==> src/rtl/duel_turn_controller_if.sv <==
// Bundles the request, health and commit signals between the duel turn
// controller (slave) and the player/arbiter side (master).
interface duel_turn_controller_if #(
  parameter int CNT_W = 6
);
  logic             start;
  logic             p1_req;
  logic [2:0]       p1_req_action;
  logic             p2_req;
  logic [2:0]       p2_req_action;
  logic [1:0]       p1_health;
  logic [1:0]       p2_health;
  logic [2:0]       action1;
  logic [2:0]       action2;
  logic             step;
  logic             p1_ack;
  logic             p2_ack;
  logic             round_active;
  logic [CNT_W-1:0] turn_count;
  logic [1:0]       winner;
  logic             done;

  modport master (
    output start, p1_req, p1_req_action, p2_req, p2_req_action, p1_health, p2_health,
    input  action1, action2, step, p1_ack, p2_ack, round_active, turn_count, winner, done
  );

  modport slave (
    input  start, p1_req, p1_req_action, p2_req, p2_req_action, p1_health, p2_health,
    output action1, action2, step, p1_ack, p2_ack, round_active, turn_count, winner, done
  );
endinterface

==> src/rtl/duel_turn_controller.sv <==
// Sequences duel turns: collects both players' actions, commits them with a
// step strobe, waits for health to settle, then decides continue/KO/limit.
//
// state     | meaning
// S_IDLE    | no match running, waiting for start
// S_COLLECT | gathering action requests, timeout timer running
// S_COMMIT  | actions presented to player modules, step high
// S_SETTLE  | waiting for player health registers to update
// S_CHECK   | turn counted, KO / turn-limit decision
// S_OVER    | match finished, winner and done held
module duel_turn_controller #(
  parameter int TURN_TIMEOUT  = 16,
  parameter int SETTLE_CYCLES = 2,
  parameter int MAX_TURNS     = 32,
  parameter int CNT_W         = 6
) (
  input logic                   clk,
  input logic                   rst,
  duel_turn_controller_if.slave bus
);

  typedef enum logic [2:0] {
    S_IDLE,
    S_COLLECT,
    S_COMMIT,
    S_SETTLE,
    S_CHECK,
    S_OVER
  } state_t;

  localparam logic [2:0] ACT_AWAIT = 3'b010;
  localparam int TW = (TURN_TIMEOUT > 1) ? $clog2(TURN_TIMEOUT) : 1;
  localparam int SW = (SETTLE_CYCLES > 1) ? $clog2(SETTLE_CYCLES) : 1;

  state_t           r_state, w_state_n;
  logic [TW-1:0]    r_timer, w_timer_n;
  logic [SW-1:0]    r_settle, w_settle_n;
  logic             r_slot1_full, w_slot1_full_n;
  logic             r_slot2_full, w_slot2_full_n;
  logic [2:0]       r_slot1, w_slot1_n;
  logic [2:0]       r_slot2, w_slot2_n;
  logic [2:0]       r_action1, w_action1_n;
  logic [2:0]       r_action2, w_action2_n;
  logic             r_step, w_step_n;
  logic             r_p1_ack, w_p1_ack_n;
  logic             r_p2_ack, w_p2_ack_n;
  logic             r_round_active, w_round_active_n;
  logic [CNT_W-1:0] r_turn_count, w_turn_count_n;
  logic [1:0]       r_winner, w_winner_n;
  logic             r_done, w_done_n;

  logic             w_p1_take;
  logic             w_p2_take;
  logic             w_p1_dead;
  logic             w_p2_dead;
  logic [CNT_W-1:0] w_turn_inc;

  always_ff @(posedge clk) begin
    if (rst) begin
      r_state        <= S_IDLE;
      r_timer        <= '0;
      r_settle       <= '0;
      r_slot1_full   <= 1'b0;
      r_slot2_full   <= 1'b0;
      r_slot1        <= ACT_AWAIT;
      r_slot2        <= ACT_AWAIT;
      r_action1      <= ACT_AWAIT;
      r_action2      <= ACT_AWAIT;
      r_step         <= 1'b0;
      r_p1_ack       <= 1'b0;
      r_p2_ack       <= 1'b0;
      r_round_active <= 1'b0;
      r_turn_count   <= '0;
      r_winner       <= 2'b00;
      r_done         <= 1'b0;
    end else begin
      r_state        <= w_state_n;
      r_timer        <= w_timer_n;
      r_settle       <= w_settle_n;
      r_slot1_full   <= w_slot1_full_n;
      r_slot2_full   <= w_slot2_full_n;
      r_slot1        <= w_slot1_n;
      r_slot2        <= w_slot2_n;
      r_action1      <= w_action1_n;
      r_action2      <= w_action2_n;
      r_step         <= w_step_n;
      r_p1_ack       <= w_p1_ack_n;
      r_p2_ack       <= w_p2_ack_n;
      r_round_active <= w_round_active_n;
      r_turn_count   <= w_turn_count_n;
      r_winner       <= w_winner_n;
      r_done         <= w_done_n;
    end
  end

  assign w_p1_take  = (r_state == S_COLLECT) && bus.p1_req && !r_slot1_full;
  assign w_p2_take  = (r_state == S_COLLECT) && bus.p2_req && !r_slot2_full;
  assign w_p1_dead  = (bus.p1_health == 2'd0);
  assign w_p2_dead  = (bus.p2_health == 2'd0);
  assign w_turn_inc = r_turn_count + CNT_W'(1);

  always_comb begin
    w_state_n      = r_state;
    w_timer_n      = '0;
    w_settle_n     = r_settle;
    w_slot1_full_n = 1'b0;
    w_slot2_full_n = 1'b0;
    w_slot1_n      = r_slot1;
    w_slot2_n      = r_slot2;
    w_action1_n    = r_action1;
    w_action2_n    = r_action2;
    w_step_n       = 1'b0;
    w_p1_ack_n     = 1'b0;
    w_p2_ack_n     = 1'b0;
    w_turn_count_n = r_turn_count;
    w_winner_n     = r_winner;

    case (r_state)
      S_IDLE, S_OVER: begin
        if (bus.start) begin
          w_state_n      = S_COLLECT;
          w_turn_count_n = '0;
          w_winner_n     = 2'b00;
        end
      end
      S_COLLECT: begin
        w_timer_n      = r_timer + TW'(1);
        w_slot1_full_n = r_slot1_full | w_p1_take;
        w_slot2_full_n = r_slot2_full | w_p2_take;
        w_slot1_n      = w_p1_take ? bus.p1_req_action : r_slot1;
        w_slot2_n      = w_p2_take ? bus.p2_req_action : r_slot2;
        w_p1_ack_n     = w_p1_take;
        w_p2_ack_n     = w_p2_take;
        // A request landing on the timeout cycle still beats the await default.
        if ((r_slot1_full && r_slot2_full) || (r_timer == TW'(TURN_TIMEOUT - 1))) begin
          w_state_n   = S_COMMIT;
          w_step_n    = 1'b1;
          w_action1_n = w_slot1_full_n ? w_slot1_n : ACT_AWAIT;
          w_action2_n = w_slot2_full_n ? w_slot2_n : ACT_AWAIT;
          w_settle_n  = SW'(SETTLE_CYCLES - 1);
        end
      end
      S_COMMIT: begin
        w_state_n = S_SETTLE;
      end
      S_SETTLE: begin
        if (r_settle == '0) begin
          w_state_n = S_CHECK;
        end else begin
          w_settle_n = r_settle - SW'(1);
        end
      end
      S_CHECK: begin
        w_turn_count_n = w_turn_inc;
        if (w_p1_dead || w_p2_dead || (w_turn_inc == CNT_W'(MAX_TURNS))) begin
          w_state_n = S_OVER;
          if (w_p1_dead && w_p2_dead)               w_winner_n = 2'b11;
          else if (w_p2_dead)                       w_winner_n = 2'b01;
          else if (w_p1_dead)                       w_winner_n = 2'b10;
          else if (bus.p1_health > bus.p2_health)   w_winner_n = 2'b01;
          else if (bus.p2_health > bus.p1_health)   w_winner_n = 2'b10;
          else                                      w_winner_n = 2'b11;
        end else begin
          w_state_n = S_COLLECT;
        end
      end
      default: begin
        w_state_n = S_IDLE;
      end
    endcase

    w_round_active_n = (w_state_n == S_COLLECT) || (w_state_n == S_COMMIT) ||
                       (w_state_n == S_SETTLE)  || (w_state_n == S_CHECK);
    w_done_n         = (w_state_n == S_OVER);
  end

  assign bus.action1      = r_action1;
  assign bus.action2      = r_action2;
  assign bus.step         = r_step;
  assign bus.p1_ack       = r_p1_ack;
  assign bus.p2_ack       = r_p2_ack;
  assign bus.round_active = r_round_active;
  assign bus.turn_count   = r_turn_count;
  assign bus.winner       = r_winner;
  assign bus.done         = r_done;

endmodule

==> src/flat_wrapper.sv <==
// flat-port wrapper written by rule: the top's interface ports become plain ports
module duel_turn_controller_flat 
#(
  parameter int TURN_TIMEOUT  = 16,
  parameter int SETTLE_CYCLES = 2,
  parameter int MAX_TURNS     = 32,
  parameter int CNT_W         = 6
)
  (clk, rst, bus_start, bus_p1_req, bus_p1_req_action, bus_p2_req, bus_p2_req_action, bus_p1_health, bus_p2_health, bus_action1, bus_action2, bus_step, bus_p1_ack, bus_p2_ack, bus_round_active, bus_turn_count, bus_winner, bus_done);
  duel_turn_controller_if #(.CNT_W(CNT_W)) bus_i ();
  input logic clk;
  input logic rst;
  input wire logic [$bits(bus_i.start)-1:0] bus_start;
  input wire logic [$bits(bus_i.p1_req)-1:0] bus_p1_req;
  input wire logic [$bits(bus_i.p1_req_action)-1:0] bus_p1_req_action;
  input wire logic [$bits(bus_i.p2_req)-1:0] bus_p2_req;
  input wire logic [$bits(bus_i.p2_req_action)-1:0] bus_p2_req_action;
  input wire logic [$bits(bus_i.p1_health)-1:0] bus_p1_health;
  input wire logic [$bits(bus_i.p2_health)-1:0] bus_p2_health;
  output wire logic [$bits(bus_i.action1)-1:0] bus_action1;
  output wire logic [$bits(bus_i.action2)-1:0] bus_action2;
  output wire logic [$bits(bus_i.step)-1:0] bus_step;
  output wire logic [$bits(bus_i.p1_ack)-1:0] bus_p1_ack;
  output wire logic [$bits(bus_i.p2_ack)-1:0] bus_p2_ack;
  output wire logic [$bits(bus_i.round_active)-1:0] bus_round_active;
  output wire logic [$bits(bus_i.turn_count)-1:0] bus_turn_count;
  output wire logic [$bits(bus_i.winner)-1:0] bus_winner;
  output wire logic [$bits(bus_i.done)-1:0] bus_done;
  assign bus_i.start = bus_start;
  assign bus_i.p1_req = bus_p1_req;
  assign bus_i.p1_req_action = bus_p1_req_action;
  assign bus_i.p2_req = bus_p2_req;
  assign bus_i.p2_req_action = bus_p2_req_action;
  assign bus_i.p1_health = bus_p1_health;
  assign bus_i.p2_health = bus_p2_health;
  assign bus_action1 = bus_i.action1;
  assign bus_action2 = bus_i.action2;
  assign bus_step = bus_i.step;
  assign bus_p1_ack = bus_i.p1_ack;
  assign bus_p2_ack = bus_i.p2_ack;
  assign bus_round_active = bus_i.round_active;
  assign bus_turn_count = bus_i.turn_count;
  assign bus_winner = bus_i.winner;
  assign bus_done = bus_i.done;
  duel_turn_controller #(.TURN_TIMEOUT(TURN_TIMEOUT), .SETTLE_CYCLES(SETTLE_CYCLES), .MAX_TURNS(MAX_TURNS), .CNT_W(CNT_W)) u_core (.clk(clk), .rst(rst), .bus(bus_i));
endmodule
==> config.mk <==
export PLATFORM = asap7
export DESIGN_NAME = duel_turn_controller_flat
export DESIGN_NICKNAME = d
export VERILOG_FILES = /design/src/rtl/duel_turn_controller_if.sv /design/src/rtl/duel_turn_controller.sv /design/src/flat_wrapper.sv
export SDC_FILE = /design/constraint.sdc
export NUM_CORES = 1
export LEC_CHECK = 0
export ABC_AREA = 1
export BUFFER_PORTS_ARGS = -buffer_cell BUFx2_ASAP7_75t_R
export CAP_MARGIN = 20
export CORE_UTILIZATION = 35
export CORNER = TC
export DETAILED_ROUTE_END_ITERATION = 12
export PLACE_DENSITY = 0.67
export SLEW_MARGIN = 10
export SYNTH_ARGS = -nofsm -noshare
export SYNTH_HDL_FRONTEND = slang
export SYNTH_SLANG_ARGS = --single-unit
==> constraint.sdc <==
# times in ps, capacitances in fF
create_clock -name clk -period 410 [get_ports clk]
set_clock_uncertainty 5 [all_clocks]
set_input_delay 82 -clock clk [delete_from_list [all_inputs] [get_ports clk]]
set_output_delay 82 -clock clk [all_outputs]
set_load 2 [all_outputs]
==> asap7_excerpts/config.mk <==
# Excerpt of asap7/config.mk
# The design's config.mk overrides what is set with ?=.
export DONT_USE_CELLS          = *x1p*_ASAP7* *xp*_ASAP7*
export DONT_USE_CELLS          += SDF* ICG*
export PLACE_DENSITY ?= 0.60
export MIN_ROUTING_LAYER       ?= M2
export MIN_CLK_ROUTING_LAYER   ?= M4
export MAX_ROUTING_LAYER       ?= M7
==> asap7_excerpts/tech.lef <==
# Excerpt of asap7/lef/asap7_tech_1x_201209.lef
LAYER M2
  TYPE ROUTING ;
  DIRECTION HORIZONTAL ;
  WIDTH 0.018 ;
  PITCH 0.045 0.036 ;
END M2
LAYER M3
  TYPE ROUTING ;
  DIRECTION VERTICAL ;
  PITCH 0.036 ;
  WIDTH 0.018 ;
END M3
LAYER M4
  TYPE ROUTING ;
  DIRECTION HORIZONTAL ;
  PITCH 0.048 ;
  WIDTH 0.024 ;
END M4
LAYER M5
  TYPE ROUTING ;
  DIRECTION VERTICAL ;
  PITCH 0.048 ;
  WIDTH 0.024 ;
END M5
LAYER M6
  TYPE ROUTING ;
  DIRECTION HORIZONTAL ;
  PITCH 0.064 ;
  WIDTH 0.032 ;
END M6
LAYER M7
  TYPE ROUTING ;
  DIRECTION VERTICAL ;
  PITCH 0.064 ;
  WIDTH 0.032 ;
  TYPE ROUTING ;
  DIRECTION VERTICAL ;
END M7
# Excerpt of asap7/lef/asap7sc7p5t_28_R_1x_220121a.lef
SITE asap7sc7p5t
  CLASS CORE ;
  SIZE 0.054 BY 0.270 ;
END asap7sc7p5t
==> asap7_excerpts/setRC.tcl <==
# Excerpt of asap7/setRC.tcl
# Resistance in kohm and capacitance in fF, per um of wire. Final timing uses extracted values instead.
set_layer_rc -layer M2 -resistance 4.62311E-02 -capacitance 1.84542E-01
set_layer_rc -layer M3 -resistance 3.63251E-02 -capacitance 1.53955E-01
set_layer_rc -layer M4 -resistance 2.03083E-02 -capacitance 1.89434E-01
set_layer_rc -layer M5 -resistance 1.93005E-02 -capacitance 1.71593E-01
set_layer_rc -layer M6 -resistance 1.18619E-02 -capacitance 1.76146E-01
set_layer_rc -layer M7 -resistance 1.25311E-02 -capacitance 1.47030E-01
set_wire_rc -signal -resistance 3.23151E-02 -capacitance 1.73323E-01
set_wire_rc -clock -resistance 5.13971E-02 -capacitance 1.44549E-01
==> asap7_excerpts/cells.lib <==
/* Parts of the Liberty data used for synthesis and timing (excerpt, values as in the source).
   Cells: for some kinds of gate, the type with the most instances after synthesis of run 1. It also
   covers part of the worst setup path after synthesis of run 1. Some of that path's arcs have their
   delay table, in full. The other tables are samples, cut to their first index points. Units and
   nominal conditions, the same in each file, are given once. Other cells, attributes and tables are
   omitted. */
/* asap7/lib/NLDM/asap7sc7p5t_INVBUF_RVT_TT_nldm_220122.lib.gz */
library (asap7sc7p5t_INVBUF_RVT_TT_nldm_211120) {
  delay_model : table_lookup;
  capacitive_load_unit (1,ff);
  leakage_power_unit : "1pW";
  time_unit : "1ps";
  voltage_unit : "1V";
  nom_temperature : 25;
  nom_voltage : 0.7;
  operating_conditions (PVT_0P7V_25C) {
    process : 1;
    temperature : 25;
    voltage : 0.7;
  }
  cell (INVx1_ASAP7_75t_R) {
    area : 0.04374;
    leakage_power () {
      value : 51.1588;
    }
    pin (Y) {
      direction : output;
      function : "!A";
      max_capacitance : 46.08;
    }
    pin (A) {
      direction : input;
      capacitance : 0.619928;
    }
  }
}
/* asap7/lib/NLDM/asap7sc7p5t_SEQ_RVT_TT_nldm_220123.lib */
library (asap7sc7p5t_SEQ_RVT_TT_nldm_220123) {
  power_lut_template (passive_power_template_7x1) {
    variable_1 : input_transition_time;
  }
  cell (DFFHQNx1_ASAP7_75t_R) {
    area : 0.2916;
    leakage_power () {
      value : 229.737;
    }
    pin (QN) {
      direction : output;
      function : "IQN";
      max_capacitance : 46.08;
    }
    pin (CLK) {
      direction : input;
      capacitance : 0.474736;
      internal_power () {
        when : "(!D * !QN)";
        fall_power (passive_power_template_7x1) {
          index_1 ("5, 10, 20");
          values ( \
            "0.573837, 0.570405, 0.564506" \
          );
        }
      }
    }
    pin (D) {
      direction : input;
      capacitance : 0.558822;
    }
    ff (IQN,IQNN) {
      clocked_on : "CLK";
      next_state : "!D";
    }
  }
}
/* asap7/lib/NLDM/asap7sc7p5t_SIMPLE_RVT_TT_nldm_211120.lib.gz */
library (asap7sc7p5t_SIMPLE_RVT_TT_nldm_211120) {
  lu_table_template (delay_template_7x7_x1) {
    variable_1 : input_net_transition;
    variable_2 : total_output_net_capacitance;
  }
  cell (AND2x4_ASAP7_75t_R) {
    area : 0.1458;
    pin (Y) {
      direction : output;
      function : "(A * B)";
      max_capacitance : 184.32;
      timing () {
        related_pin : "B";
        timing_sense : positive_unate;
        timing_type : combinational;
        cell_fall (delay_template_7x7_x1) {
          index_1 ("5, 10, 20, 40, 80, 160, 320");
          index_2 ("2.88, 5.76, 11.52, 23.04, 46.08, 92.16, 184.32");
          values ( \
            "18.3162, 21.3482, 26.6195, 36.3017, 55.1706, 92.8013, 167.824", \
            "19.9531, 23.0185, 28.2811, 37.9827, 56.8738, 94.4759, 169.524", \
            "23.5853, 26.6441, 31.7598, 41.4438, 60.4536, 98.0235, 173.079", \
            "29.9107, 33.0329, 38.357, 48.0821, 66.9339, 104.49, 179.53", \
            "38.7101, 42.114, 47.6299, 57.5061, 76.3985, 113.999, 188.973", \
            "51.1006, 54.7865, 60.7765, 70.838, 89.8479, 127.557, 202.445", \
            "68.4431, 72.7594, 79.2852, 89.8106, 108.917, 146.392, 221.453" \
          );
        }
      }
    }
    pin (A) {
      direction : input;
      capacitance : 1.02282;
    }
    pin (B) {
      direction : input;
      capacitance : 0.986417;
    }
  }
  cell (NAND2x1_ASAP7_75t_R) {
    area : 0.08748;
    leakage_power () {
      value : 91.2355;
    }
    pin (Y) {
      direction : output;
      function : "(!A) + (!B)";
      max_capacitance : 46.08;
    }
    pin (A) {
      direction : input;
      capacitance : 0.990183;
    }
    pin (B) {
      direction : input;
      capacitance : 0.990331;
    }
  }
  cell (NAND3x2_ASAP7_75t_R) {
    area : 0.2916;
    pin (Y) {
      direction : output;
      function : "(!A) + (!B) + (!C)";
      max_capacitance : 92.16;
      timing () {
        related_pin : "B";
        timing_sense : negative_unate;
        timing_type : combinational;
        cell_rise (delay_template_7x7_x1) {
          index_1 ("5, 10, 20, 40, 80, 160, 320");
          index_2 ("1.44, 2.88, 5.76, 11.52, 23.04, 46.08, 92.16");
          values ( \
            "12.5566, 15.6118, 21.5359, 33.1688, 56.2466, 102.274, 194.247", \
            "14.2226, 17.2823, 23.2594, 34.9479, 57.9799, 104.003, 195.996", \
            "17.7702, 20.8976, 26.8154, 38.4774, 61.6238, 107.719, 199.506", \
            "23.8288, 27.7696, 34.2778, 45.954, 69.0456, 115.086, 206.636", \
            "32.7911, 37.8482, 46.7584, 60.8962, 84.2731, 129.578, 221.84", \
            "45.7105, 52.463, 64.6676, 83.5787, 113.244, 160.205, 251.754", \
            "65.3356, 74.6282, 90.7735, 115.779, 157.229, 218.026, 312.83" \
          );
        }
      }
    }
    pin (A) {
      direction : input;
      capacitance : 2.64384;
    }
    pin (B) {
      direction : input;
      capacitance : 2.58437;
    }
    pin (C) {
      direction : input;
      capacitance : 2.38467;
    }
  }
}
# After elaboration in Yosys (flattened, before gate mapping)
# Index checks and enable logic that the tools add are counted.
[word_totals]
elab_cells = 87
latchBits = 0
memories = 0
regBits = 35
out_inout_bits = 19
ram_bits = 0
romBits = 0
in_bits = 15
[classes]
shift = 0
order_cmp = 2
reduce_logical = 25
n_mux = 23
n_addsub = 3
n_eq_ne = 15
n_bitwise = 3
n_mul = 0
div_mod_pow = 0
[ops]
columns = ["operator", "count"]
rows = [
  ["$mux 3", 8],
  ["$pmux 3 s5", 1],
  ["$eq 3x2->1 const B", 4],
  ["$eq 3x3->1 const B", 4],
  ["$mux 2", 6],
  ["$pmux 6 s2", 1],
  ["$add 6x1->6 const B", 1],
  ["$eq 3x1->1 const B", 2],
  ["$eq 6x6->1 const B", 1],
  ["$logic_and 1x1->1", 6],
  ["$logic_or 1x1->1", 6],
  ["$mux 6", 1],
  ["$reduce_and 2->1", 3],
  ["$add 4x1->4 const B", 1],
  ["$eq 4x4->1 const B", 1],
  ["$gt 2x2->1", 2],
  ["$logic_not 2->1", 2],
  ["$mux 1", 4],
  ["$ne 2x2->1 const B", 2],
  ["$pmux 2 s2", 1],
  ["$reduce_bool 2->1", 2],
  ["$reduce_or 2->1", 2],
  ["$logic_not 3->1", 1],
  ["$reduce_and 3->1", 1],
  ["other kinds (6)", 8],
]

# Longest topological paths before layout
# Gate-level depths: netlist of run 1.
[depth]
ltp_word = 9
ltp_mapped = 9
depth_no_buf = 8

# Worst setup path before layout of run 1
# OpenSTA, ideal clock, no wires.
[synth_timing]
path_kind = "reg-to-reg"
startpoint = "register u_core.r_state[2]"
endpoint = "register u_core.r_action1[0] (netlist: u_core.bus.action1[0])"
stages_incl_launch_ff = 7
setup_ps = 21.1
arrival_ps = 222.8
required_time_ps = 383.9
n_path_buf = 0
synth_period_minus_slack_ps = 248.8
path_slack_ps = 161.2
cell_sequence = "DFFHQNx1 NAND3x2 NOR2x2 AND2x4 OAI21x1 NAND2x1 AOI21x1"
[synth_between]
elab_chain_len = 5
elab_cells_between_ends = 7
cone_classes = "1 x eq/ne; 2 x mux; 1 x bitwise; 3 x reduce/logical"
[synth_lines]
columns = ["item", "line_no", "rtl"]
rows = [
  ["start: declaration", "duel_turn_controller.sv:35", "state_t r_state, w_state_n;"],
  ["start signal: assignment", "duel_turn_controller.sv:77", "r_state <= w_state_n;"],
  ["$eq 3x1->1 (*)", "duel_turn_controller.sv:96, duel_turn_controller.sv:118", ""],
  ["$logic_and 1x1->1 (2 in a row)", "duel_turn_controller.sv:96", "assign w_p1_take = (r_state == S_COLLECT) && bus.p1_req && !r_slot1_full;"],
  ["$mux 3 / $or 1x1->1 (equally long branches)", "duel_turn_controller.sv:130, duel_turn_controller.sv:128", ""],
  ["$mux 3", "duel_turn_controller.sv:138", "w_action1_n = w_slot1_full_n ? w_slot1_n : ACT_AWAIT;"],
  ["end signal: assignment", "duel_turn_controller.sv:84", "r_action1 <= w_action1_n;"],
  ["end: declaration", "duel_turn_controller.sv:42", "logic [2:0] r_action1, w_action1_n;"],
]
# Every way passes the cells marked *; elsewhere a longest branch is shown, timed or not.
# A chain may end at the register's enable or synchronous reset.

# Worst setup path in the final report of run 1
[layout_timing]
startpoint = "register u_core.r_state[1]"
endpoint = "register u_core.r_action2[2] (netlist: u_core.bus.action2[2])"
[layout_between]
elab_chain_len = 5
elab_cells_between_ends = 7
cone_classes = "1 x eq/ne; 2 x mux; 1 x bitwise; 3 x reduce/logical"
[layout_lines]
columns = ["item", "line_no", "rtl"]
rows = [
  ["$eq 3x1->1 (*)", "duel_turn_controller.sv:97, duel_turn_controller.sv:118", ""],
  ["$logic_and 1x1->1 (2 in a row)", "duel_turn_controller.sv:97", "assign w_p2_take = (r_state == S_COLLECT) && bus.p2_req && !r_slot2_full;"],
  ["$mux 3 / $or 1x1->1 (equally long branches)", "duel_turn_controller.sv:131, duel_turn_controller.sv:129", ""],
  ["$mux 3", "duel_turn_controller.sv:139", "w_action2_n = w_slot2_full_n ? w_slot2_n : ACT_AWAIT;"],
  ["end signal: assignment", "duel_turn_controller.sv:85", "r_action2 <= w_action2_n;"],
  ["end: declaration", "duel_turn_controller.sv:43", "logic [2:0] r_action2, w_action2_n;"],
]
# Marks and branches as above.

# Cells and area after synthesis of run 1, for the excerpt's cell types
[synth_cell_usage]
columns = ["lib_cell", "count", "area_um2"]
rows = [
  ["INVx1", 40, 1.750],
  ["DFFHQNx1", 35, 10.206],
  ["NAND2x1", 22, 1.925],
  ["AND2x4", 3, 0.437],
  ["NAND3x2", 1, 0.292],
  ["other types (25)", 113, 12.043],
  ["total", 214, 26.652],
]

# Slew, load and delay along the worst setup path after synthesis of run 1
# OpenSTA, ideal clock, no wires.
[synth_path_start]
path_kind = "reg-to-reg"
launch_clock_arrival_ps = 0.0
[synth_arcs]
columns = ["lib_cell", "arc", "edges", "input_transition_ps", "load_fF", "cell_delay_ps", "out_arrival_ps"]
rows = [
  ["DFFHQNx1", "CLK->QN", "rise->fall", 0.0, 6.90, 73.7, 73.7],
  ["NAND3x2", "B->Y", "fall->rise", 60.2, 9.90, 49.9, 123.6],
  ["NOR2x2", "B->Y", "rise->fall", 61.5, 6.75, 33.2, 156.8],
  ["AND2x4", "B->Y", "fall->fall", 37.0, 1.90, 27.9, 184.7],
  ["OAI21x1", "A2->Y", "fall->rise", 9.0, 1.51, 14.5, 199.3],
  ["NAND2x1", "B->Y", "rise->fall", 23.3, 0.96, 11.7, 211.0],
  ["AOI21x1", "A2->Y", "fall->rise", 13.4, 0.56, 11.8, 222.8],
]
[synth_capture]
arrival_ps = 222.8
required_time_ps = 383.9
path_slack_ps = 161.2

==> results by group, run 1 <==
Status
  • Outcome: finished clean

Place
  • Place WS: about 140 ps
  • GPL Wtd Cong: between 0.5 and 0.6
  • IO buf count: 33
  • DP HPWL: between 300 and 400 um

Clocking
  • Clk buf depth: 2
  • H-tree depth: 2
  • CTS tree: done
  • Worst-path clk slew: approximately 33 ps
  • CTS Sinks: 35
  • Hold buffer count at cts: 0
  • Worst skew pair latency: roughly 52 ps
  • CTS Buf Count: 5
  • Root Buffer: BUFx2
  • Post-CTS Setup Repair Bufs: 0
  • Resized Gates After CTS: 0

Logic synthesis
  • Synth area leaders: DFFHQNx1 (38%), NAND2x1 (7.2%), INVx1 (6.6%), OAI21x1 (6.1%), AOI21x1 (5.7%)
  • Flops & latches, synth: 35
  • Syn nets: between 200 and 250
  • Post-Syn Area: approximately 27 um2
  • Synth top area share: 38.3%
  • Yosys top cell by area: DFFHQNx1
  • Post-synthesis instance total: ~210
  • Library cells used by synthesis: 30
  • Avg Cell Area, Syn: between 0.1 and 0.15 um2
  • Synth Warn #: 1
  • Sequential share of the synthesized area: between 30% and 40%

Power
  • Power Dens Cells: 5940 nW/um2
  • P_sw: around 52 uW
  • VDD IR-drop max: about 1700 uV
  • Total power: about 180 uW
  • Comb pwr share: about 15%
  • Clock power frac: between 20% and 30%
  • Internal: around 130 uW
  • Pleak: between 20 and 30 nW
  • Net Sw Frac: around 29%
  • Seq pwr share: between 50% and 60%

Detailed routing
  • First-pass DRT Iterations: 3
  • DRC violations left: 0
  • Vias/cell: between 5 and 6
  • Via count: roughly 1.7k
  • Detail Route Antenna Nets: 0
  • Routed length per instance: 1.35 um
  • Detailed Route Iter0 Violations: 37
  • Detailed Route WL: 421 um

Setup path
  • Crit Path Max Fanout: 8
  • CP Buf/Inv Count: 0
  • CP arrival: approximately 300 ps
  • Crit. End Element: flip-flop
  • Crit path cell chain: NAND3x2, NOR2x2, AND2x4, OAI21x1, NAND2x1, AOI21x1
  • CP top delay family: simple AND/OR/NAND/NOR gates
  • Reg2reg end: u_core.bus.action2[2]
  • Crit Path Class: flip-flop to flip-flop
  • Worst Path Required: ~440 ps
  • R2R Path Start: u_core.r_state[1]
  • Crit-path slowest cell: DFFHQNx1
  • Reg2reg setup slack: around 140 ps
  • Delay of the slowest critical-path stage: ~86 ps
  • Register-to-Register Path Depth: 6
  • Crit path launch type: flip-flop

Min path
  • Hold Path Stages: 2
  • HP Class: input pin to flip-flop
  • Worst hold path endpoint: u_core.bus.action2[0]
  • Startpoint of the worst hold path: rst

Timing
  • Least-Margin Pin Slew: 132 ps
  • Fin crit period: around 270 ps
  • Count of final setup violators: 0
  • Setup ws final: about 140 ps
  • Max Clock Freq: roughly 3600 MHz
  • RSZ-0062 raised after global routing: false
  • Final Hold Vio Count: 0
  • Normalized max-slew margin: roughly three fifths
  • Fin crit share: 67.0%
  • TNS Setup: 0 ps
  • Max Transition Viols Final: 0

Layout
  • Layout net count: ~260
  • Fill count: roughly 380
  • Layout cell share with drive strength beyond 1: a little under a third
  • Sequential standard cell area: between 10 and 15 um2
  • Multi-input logic area: roughly 14 um2
  • Area Overhead vs Synth: 15.8%
  • Diodes inserted: 0

GRT
  • First-pass GRT wire length: slightly above 700 um
  • Total gr overflow: 0
  • Vias in the first global route: ~1.7k
  • Largest net degree at the start of global routing: 20
  • GRT Overall Usage: a little under 5%

Floorplanning
  • Initial core utilization: about 35%
  • Die area: between 100 and 150 um2
  • DIE WIDTH: 10.7 um
  • I/O Pins: 34
  • Core outline area: approximately 75 um2
  • Num rows: 32
  • Die Y: ~11 um

Job
  • Max Cap Viol: 0
placed cells by master (no fill, tap or decap), drive strengths merged:
master / instances
AO32: 1
NAND2: 22
AOI211: 1
NOR2: 21
NAND3: 8
AND3: 7
BUF: 39
AOI21: 13
AO21: 10
AOI22: 1
DFFHQN: 35
OR3: 2
OA21: 6
OR4: 2
AND4: 1
NOR3: 1
AND2: 18
OR2: 1
OA211: 1
INV: 45
OAI21: 14
per-stage QoR:
| step | cells | util (%) | area [um2] | hold slack, ps |
|---|---|---|---|---|
| floorplan | 214 | - | 26.7 | 59.0 |
| global placement | 306 | 40.4 | 30.4 | 61.2 |
| detailed placement | 306 | 40.4 | 30.4 | 62.3 |
| CTS | 313 | 41.1 | 30.9 | 52.9 |
| global route | 313 | 41.1 | 30.9 | 50.7 |
| finish | 313 | 41.1 | 30.9 | 53.8 |
sequential cells by signal, indices dropped and copies added (netlist names), 2 cells and up:
name / flops
u_core.bus.turn_count: 6
u_core.r_timer: 4
u_core.bus.action1: 3
u_core.bus.action2: 3
u_core.r_slot1: 3
u_core.r_slot2: 3
u_core.r_state: 3
u_core.bus.winner: 2
how the worst max path moves through the flow:
| stage | startpoint | to | slack [ps] | cells after the start |
|---|---|---|---|---|
| after floorplan | u_core.r_state[2] | u_core.bus.action1[0] | 161 | 6 |
| final | u_core.r_state[1] | u_core.bus.action2[2] | 135 | 6 |
| after global routing | u_core.r_state[1] | u_core.bus.action1[2] | 124 | 6 |
| after detailed placement | rst | u_core.bus.turn_count[1] | 136 | 4 |
| after global placement | rst | u_core.bus.turn_count[1] | 134 | 4 |
| after CTS | u_core.r_state[1] | u_core.bus.action1[0] | 136 | 6 |
layout make-up:
cell class,instances,area share [%]
multi-input combinational,130,44.8
inverter,44,6.61
clock inverter,1,0.236
clock buffer,6,1.42
timing repair buffer,33,7.79
sequential,35,33.1
tap,64,6.05
synthesized netlist by cell type, drive strengths merged:
master  count
INV        44
NAND2      22
OR4         2
AOI21      13
DFFHQN     35
AND3        7
OR2         1
AND4        1
AOI211      1
BUF         5
NAND3       8
OA211       1
OAI21      14
AO21       10
NOR3        1
AND2       18
OR3         2
AOI22       1
NOR2       21
OA21        6
AO32        1
cell families after synthesis:
group / Yosys count / share of synthesized area, %
compound gates: 47 / 19.5
buf+inv: 49 / 9.79
flops: 35 / 38.3
simple gates: 83 / 32.4
power by group through the flow:
stage               sequential, mW  combinational, mW  clock (mW)
floorplan                    0.110             0.0233           0
global placement             0.111             0.0282           0
detailed placement           0.111             0.0284           0
CTS                          0.107             0.0284      0.0496
global route                 0.107             0.0299      0.0527
finish                       0.107             0.0282      0.0487
per-layer routing:
layer / GRT usage, % / wire length, um / share of wire [%] / vias to the layer above
M6: 0 / 0 / 0 / 0
M5: 1.35 / 15 / 3.6 / 0
M2: 10.7 / 172 / 41 / 902
M7: 0 / 0 / 0 / -
M4: 2.70 / 35 / 8.3 / 21
M3: 9.18 / 197 / 47 / 63
M1: - / - / - / 736
(Power assumes the default switching activity.)
==> run 2: changes to the inputs <==
- clock period: 410 -> 260 ps (I/O delays scaled with it)
==> results by group, run 2 (synthesis gave the netlist of run 1 again) <==
Status
  • Outcome: finished clean (unchanged)

Detailed routing
  • Routed length per instance: 1.25 um (was 1.35 um)
  • Detail Route Antenna Nets: 0 (unchanged)
  • Vias/cell: 5.22 (was 5.50)
  • Detailed Route WL: 411 um (was 421 um)
  • First-pass DRT Iterations: 3 (unchanged)
  • Detailed Route Iter0 Violations: 16 (was 37)
  • Via count: 1711 (was 1722)
  • DRC violations left: 0 (unchanged)

Clocking
  • CTS Buf Count: 5 (unchanged)
  • Clk buf depth: 2 (unchanged)
  • Worst-path clk slew: 35 ps (was 33 ps)
  • CTS Sinks: 35 (unchanged)
  • H-tree depth: 2 (unchanged)
  • Root Buffer: BUFx2 (unchanged)
  • CTS tree: done (unchanged)
  • Worst skew pair latency: 53 ps (was 52 ps)

Floorplanning
  • Core outline area: 75.1 um2 (unchanged)
  • Die area: 115 um2 (unchanged)
  • Num rows: 32 (unchanged)
  • Die Y: 10.7 um (unchanged)
  • DIE WIDTH: 10.7 um (unchanged)
  • Initial core utilization: 35.5% (unchanged)
  • I/O Pins: 34 (unchanged)

Power
  • Net Sw Frac: 28.7% (was 28.5%)
  • Clock power frac: 29.3% (was 26.5%)
  • VDD IR-drop max: 2390 uV (was 1650 uV)
  • Power Dens Cells: 9440 nW/um2 (was 5940 nW/um2)
  • P_sw: 87.3 uW (was 52.3 uW)
  • Total power: 304 uW (was 183 uW)
  • Pleak: 29.8 nW (was 27.0 nW)
  • Seq pwr share: 54.7% (was 58.1%)
  • Comb pwr share: 16.0% (was 15.4%)
  • Internal: 217 uW (was 131 uW)

Job
  • Max Cap Viol: 0 (unchanged)

Timing
  • Fin crit share: 95.9% (was 67.0%)
  • Fin crit period: 249 ps (was 275 ps)
  • RSZ-0062 raised after global routing: false (unchanged)
  • Max Transition Viols Final: 0 (unchanged)
  • Max Clock Freq: 4010 MHz (was 3640 MHz)
  • Final Hold Vio Count: 0 (unchanged)
  • Count of final setup violators: 0 (unchanged)
  • Normalized max-slew margin: 79.1% (was 58.8%)
  • Hold WS: 29.2 ps (was 53.8 ps)
  • Least-Margin Pin Slew: 66.9 ps (was 132 ps)

GRT
  • GRT Overall Usage: 4.87% (was 4.88%)
  • First-pass GRT wire length: 710 um (was 719 um)
  • Largest net degree at the start of global routing: 13 (was 20)
  • Vias in the first global route: 1737 (was 1686)
  • Total gr overflow: 0 (unchanged)

Place
  • GPL Wtd Cong: 0.511 (was 0.520)
  • Cells after DPL: 317 (was 306)
  • DP HPWL: 331 um (was 335 um)
  • IO buf count: 33 (unchanged)

Setup path
  • Crit Path Max Fanout: 8 (unchanged)
  • Crit Path Class: flip-flop to flip-flop (unchanged)
  • CP arrival: 295 ps (was 307 ps)
  • Worst Path Required: 305 ps (was 442 ps)
  • Crit. End Element: flip-flop (unchanged)
  • Crit path launch type: flip-flop (unchanged)

Layout
  • Area Overhead vs Synth: 21.1% (was 15.8%)
  • Layout cell share with drive strength beyond 1: 36.0% (was 31.7%)
  • Layout net count: 278 (was 264)
  • Most frequent cells in the layout: INVx1 (40), BUFx2 (39), DFFHQNx1 (34), NAND2x1 (22) (was INVx1 (40), BUFx2 (39), DFFHQNx1 (35), NAND2x1 (22))
  • Final non-filler cell total: 328 (was 313)
  • Diodes inserted: 0 (unchanged)
  • Max FFs per register: 6 (unchanged)
  • Most common cell after layout, fill and taps aside: INVx1 (unchanged)

Min path
  • HP Class: input pin to flip-flop (unchanged)
==> run 2: cell count changes in the layout (fill, tap and decap cells not counted) <==
cell      previous run  this run
DFFHQNx1            35        34
DFFHQNx2             0         1
INVx4                1         2
INVx3                3         1
INVx5                0         1
BUFx4f               0         1
BUFx3                0        14
==> run 2: worst max-delay path: stages (launching register included) <==
cell	delay, ps
DFFHQNx2	85
NAND3x2	43
NOR2x2	26
BUFx3	28
NAND3x1	15
OAI21x1	17
NAND2x1	15
AOI21x1	11
==> run 2: power by group through the flow <==
stage	logic (mW)	clock network, mW	registers, mW
detailed placement	0.0487	0	0.174
global route	0.0518	0.0956	0.167
CTS	0.0488	0.0910	0.167
finish	0.0487	0.0891	0.167
floorplan	0.0368	0	0.174
global placement	0.0486	0	0.174
==> run 2: timing repair <==
action / CTS / global route
resized for setup: 1 / 1
cloned: 0 / 0
setup buffers: 0 / 3
hold endpoints to repair: 0 / 0
pin swaps: 0 / 5
setup endpoints to repair: 2 / 4
hold buffers: 0 / 0
==> run 2: metal layers <==
metal | vias up | track usage (%) | wire length (um)
M7 | - | 0 | 0
M6 | 0 | 0 | 0
M5 | 0 | 1.43 | 16
M4 | 23 | 2.63 | 37
M3 | 61 | 9.20 | 186
M2 | 862 | 10.6 | 171
M1 | 765 | - | -
==> run 2: layout make-up <==
class	count	area [um2]
timing repair buffer	47	3.63
multi-input combinational	130	13.8
inverter	44	2.06
clock buffer	7	0.554
tap	64	1.87
clock inverter	1	0.102
sequential	35	10.2
fill	392	42.9
==> run 2: final timing paths <==
kind,start,endpoint,slack [ps],cells after the start
worst max-delay path,u_core.r_state[1],u_core.bus.action2[0],11,7
worst min-delay path,bus_start,u_core.r_state[2],29,4
worst max register to register,u_core.r_state[1],u_core.bus.action2[0],11,7
worst min register to register,u_core.r_slot2[2],u_core.bus.action2[2],59,3
==> run 2: per-stage QoR <==
step | worst slack, ps | utilization [%] | setup TNS [ps] | cell area, um2
CTS | 6.27 | 42.6 | 0 | 32.0
detailed placement | -0.385 | 41.7 | -0.735 | 31.3
global placement | 0.659 | 41.7 | 0 | 31.3
floorplan | 11.2 | - | 0 | 26.7
global route | 0.101 | 43.0 | 0 | 32.3
finish | 10.7 | 43.0 | 0 | 32.3
==> run 3: changes to the inputs <==
- CORE_MARGIN: unset -> 0.75
- SLEW_MARGIN: 10 -> unset
==> results by group, run 3 (synthesis gave the netlist of run 1 again) <==
Status
  • Outcome: finished clean (unchanged)

Floorplanning
  • Initial core utilization: 35.5% (unchanged)
  • Die Y: 10.2 um (was 10.7 um)
  • Num rows: 32 (unchanged)
  • I/O Pins: 34 (unchanged)
  • Core outline area: 75.1 um2 (unchanged)
  • DIE WIDTH: 10.2 um (was 10.7 um)
  • Die area: 105 um2 (was 115 um2)

Detailed routing
  • Via count: 1746 (was 1711)
  • DRC violations left: 0 (unchanged)
  • First-pass DRT Iterations: 3 (unchanged)
  • M3 wire len: 200 um (was 186 um)
  • Detail Route Antenna Nets: 0 (unchanged)
  • DR top layer: M5 (unchanged)
  • Detailed Route Iter0 Violations: 4 (was 16)
  • M2 WL: 177 um (was 171 um)
  • Wire length on M4: 28 um (was 37 um)
  • Routed length per instance: 1.28 um (was 1.25 um)
  • Vias/cell: 5.32 (was 5.22)
  • Detailed Route WL: 420 um (was 411 um)

Clocking
  • CTS Buf Count: 5 (unchanged)
  • H-tree depth: 2 (unchanged)
  • Root Buffer: BUFx2 (unchanged)
  • Clk buf depth: 2 (unchanged)
  • Worst-path clk slew: 37 ps (was 35 ps)
  • Worst skew pair latency: 53 ps (about the same)
  • CTS tree: done (unchanged)
  • CTS Sinks: 35 (unchanged)

Layout
  • Diodes inserted: 0 (unchanged)
  • Layout net count: 278 (unchanged)
  • Final non-filler cell total: 328 (unchanged)
  • Fill count: 402 (was 392)
  • Most common cell after layout, fill and taps aside: INVx1 (unchanged)
  • Most frequent cells in the layout: INVx1 (40), BUFx2 (38), DFFHQNx1 (35), NAND2x1 (22) (was INVx1 (40), BUFx2 (39), DFFHQNx1 (34), NAND2x1 (22))
  • Multi-input logic area: 13.8 um2 (unchanged)
  • Area Overhead vs Synth: 23.9% (was 21.1%)
  • Layout cell share with drive strength beyond 1: 35.6% (was 36.0%)
  • Sequential standard cell area: 10.2 um2 (about the same)
  • Max FFs per register: 6 (unchanged)

Timing
  • Max Transition Viols Final: 0 (unchanged)
  • Fin crit period: 247 ps (was 249 ps)
  • Fin crit share: 94.9% (was 95.9%)
  • Normalized max-slew margin: 79.1% (about the same)
  • Setup ws final: 13.4 ps (was 10.7 ps)
  • Final Hold Vio Count: 0 (unchanged)
  • TNS Setup: 0 ps (unchanged)
  • Least-Margin Pin Slew: 67.0 ps (was 66.9 ps)
  • Max Clock Freq: 4050 MHz (was 4010 MHz)
  • Count of final setup violators: 0 (unchanged)
  • Hold WS: 27.3 ps (was 29.2 ps)

Place
  • GPL Wtd Cong: 0.524 (was 0.511)
  • DP HPWL: 331 um (about the same)
  • IO buf count: 33 (unchanged)
  • Cells after DPL: 316 (was 317)
  • Place WS: 10.0 ps (was -0.385 ps)

GRT
  • Total gr overflow: 0 (unchanged)
  • Vias in the first global route: 1774 (was 1737)
  • Largest net degree at the start of global routing: 13 (unchanged)
  • GRT Overall Usage: 5.39% (was 4.87%)
  • First-pass GRT wire length: 718 um (was 710 um)

Setup path
  • CP arrival: 284 ps (was 295 ps)
  • Crit Path Class: flip-flop to flip-flop (unchanged)
  • Reg2reg setup slack: 13 ps (was 11 ps)
  • Crit path launch type: flip-flop (unchanged)
  • Crit Path Max Fanout: 4 (was 8)
  • Worst Path Required: 298 ps (was 305 ps)
  • Crit. End Element: flip-flop (unchanged)

Power
  • Pleak: 30.9 nW (was 29.8 nW)
  • Total power: 387 uW (was 304 uW)
  • VDD IR-drop max: 3680 uV (was 2390 uV)
  • Power Dens Cells: 11700 nW/um2 (was 9440 nW/um2)

Min path
  • HP Class: input pin to flip-flop (unchanged)

Job
  • Max Cap Viol: 0 (unchanged)
run 3: what timing repair did:
item                                   4_1_cts  5_1_grt
hold buffers                                 0        0
gates resized for setup                      0        0
endpoints found under the hold margin        0        0
setup buffers                                0        4
setup endpoints to repair                    0        4
run 3: area by class of cell:
class	count	share of cell area (%)
clock buffer	8	4.37
inverter	44	6.18
multi-input combinational	130	41.9
sequential	35	30.9
tap	64	5.65
timing repair buffer	47	11.0
run 3: through the flow:
| step | util [%] | cell area (um2) |
|---|---|---|
| after floorplan | - | 26.7 |
| after global routing | 44.0 | 33.0 |
| final | 44.0 | 33.0 |
| after global placement | 41.6 | 31.2 |
| after CTS | 43.5 | 32.7 |
| after detailed placement | 41.6 | 31.2 |
run 3: worst paths after layout:
path,from,endpoint,depth (start not counted)
worst max-delay path,u_core.r_state[1],u_core.bus.turn_count[1],6
worst min-delay path,bus_start,u_core.r_state[2],4
worst max register to register,u_core.r_state[1],u_core.bus.turn_count[1],6
worst min register to register,u_core.r_slot2[0],u_core.bus.action2[0],3
run 3: power breakdown:
group | switching, mW | internal, mW | total (mW) | leakage (nW)
Combinational | 0.0289 | 0.0209 | 0.0498 | 21.1
Clock | 0.0592 | 0.112 | 0.171 | 2.08
Sequential | 0.00243 | 0.164 | 0.166 | 7.69
run 3: critical path, cell delays in order (launching register included):
cell	delay, ps
DFFHQNx1	74
BUFx3	33
NAND3x1	28
AOI21x1	27
NOR2x1	28
AO21x1	23
AND2x2	19
run 3: per-layer routing:
layer	vias up	GRT usage [%]
M1	765	-
M2	896	11.9
M3	63	10.8
M4	22	2.04
M5	0	1.46
M6	0	0
M7	-	0
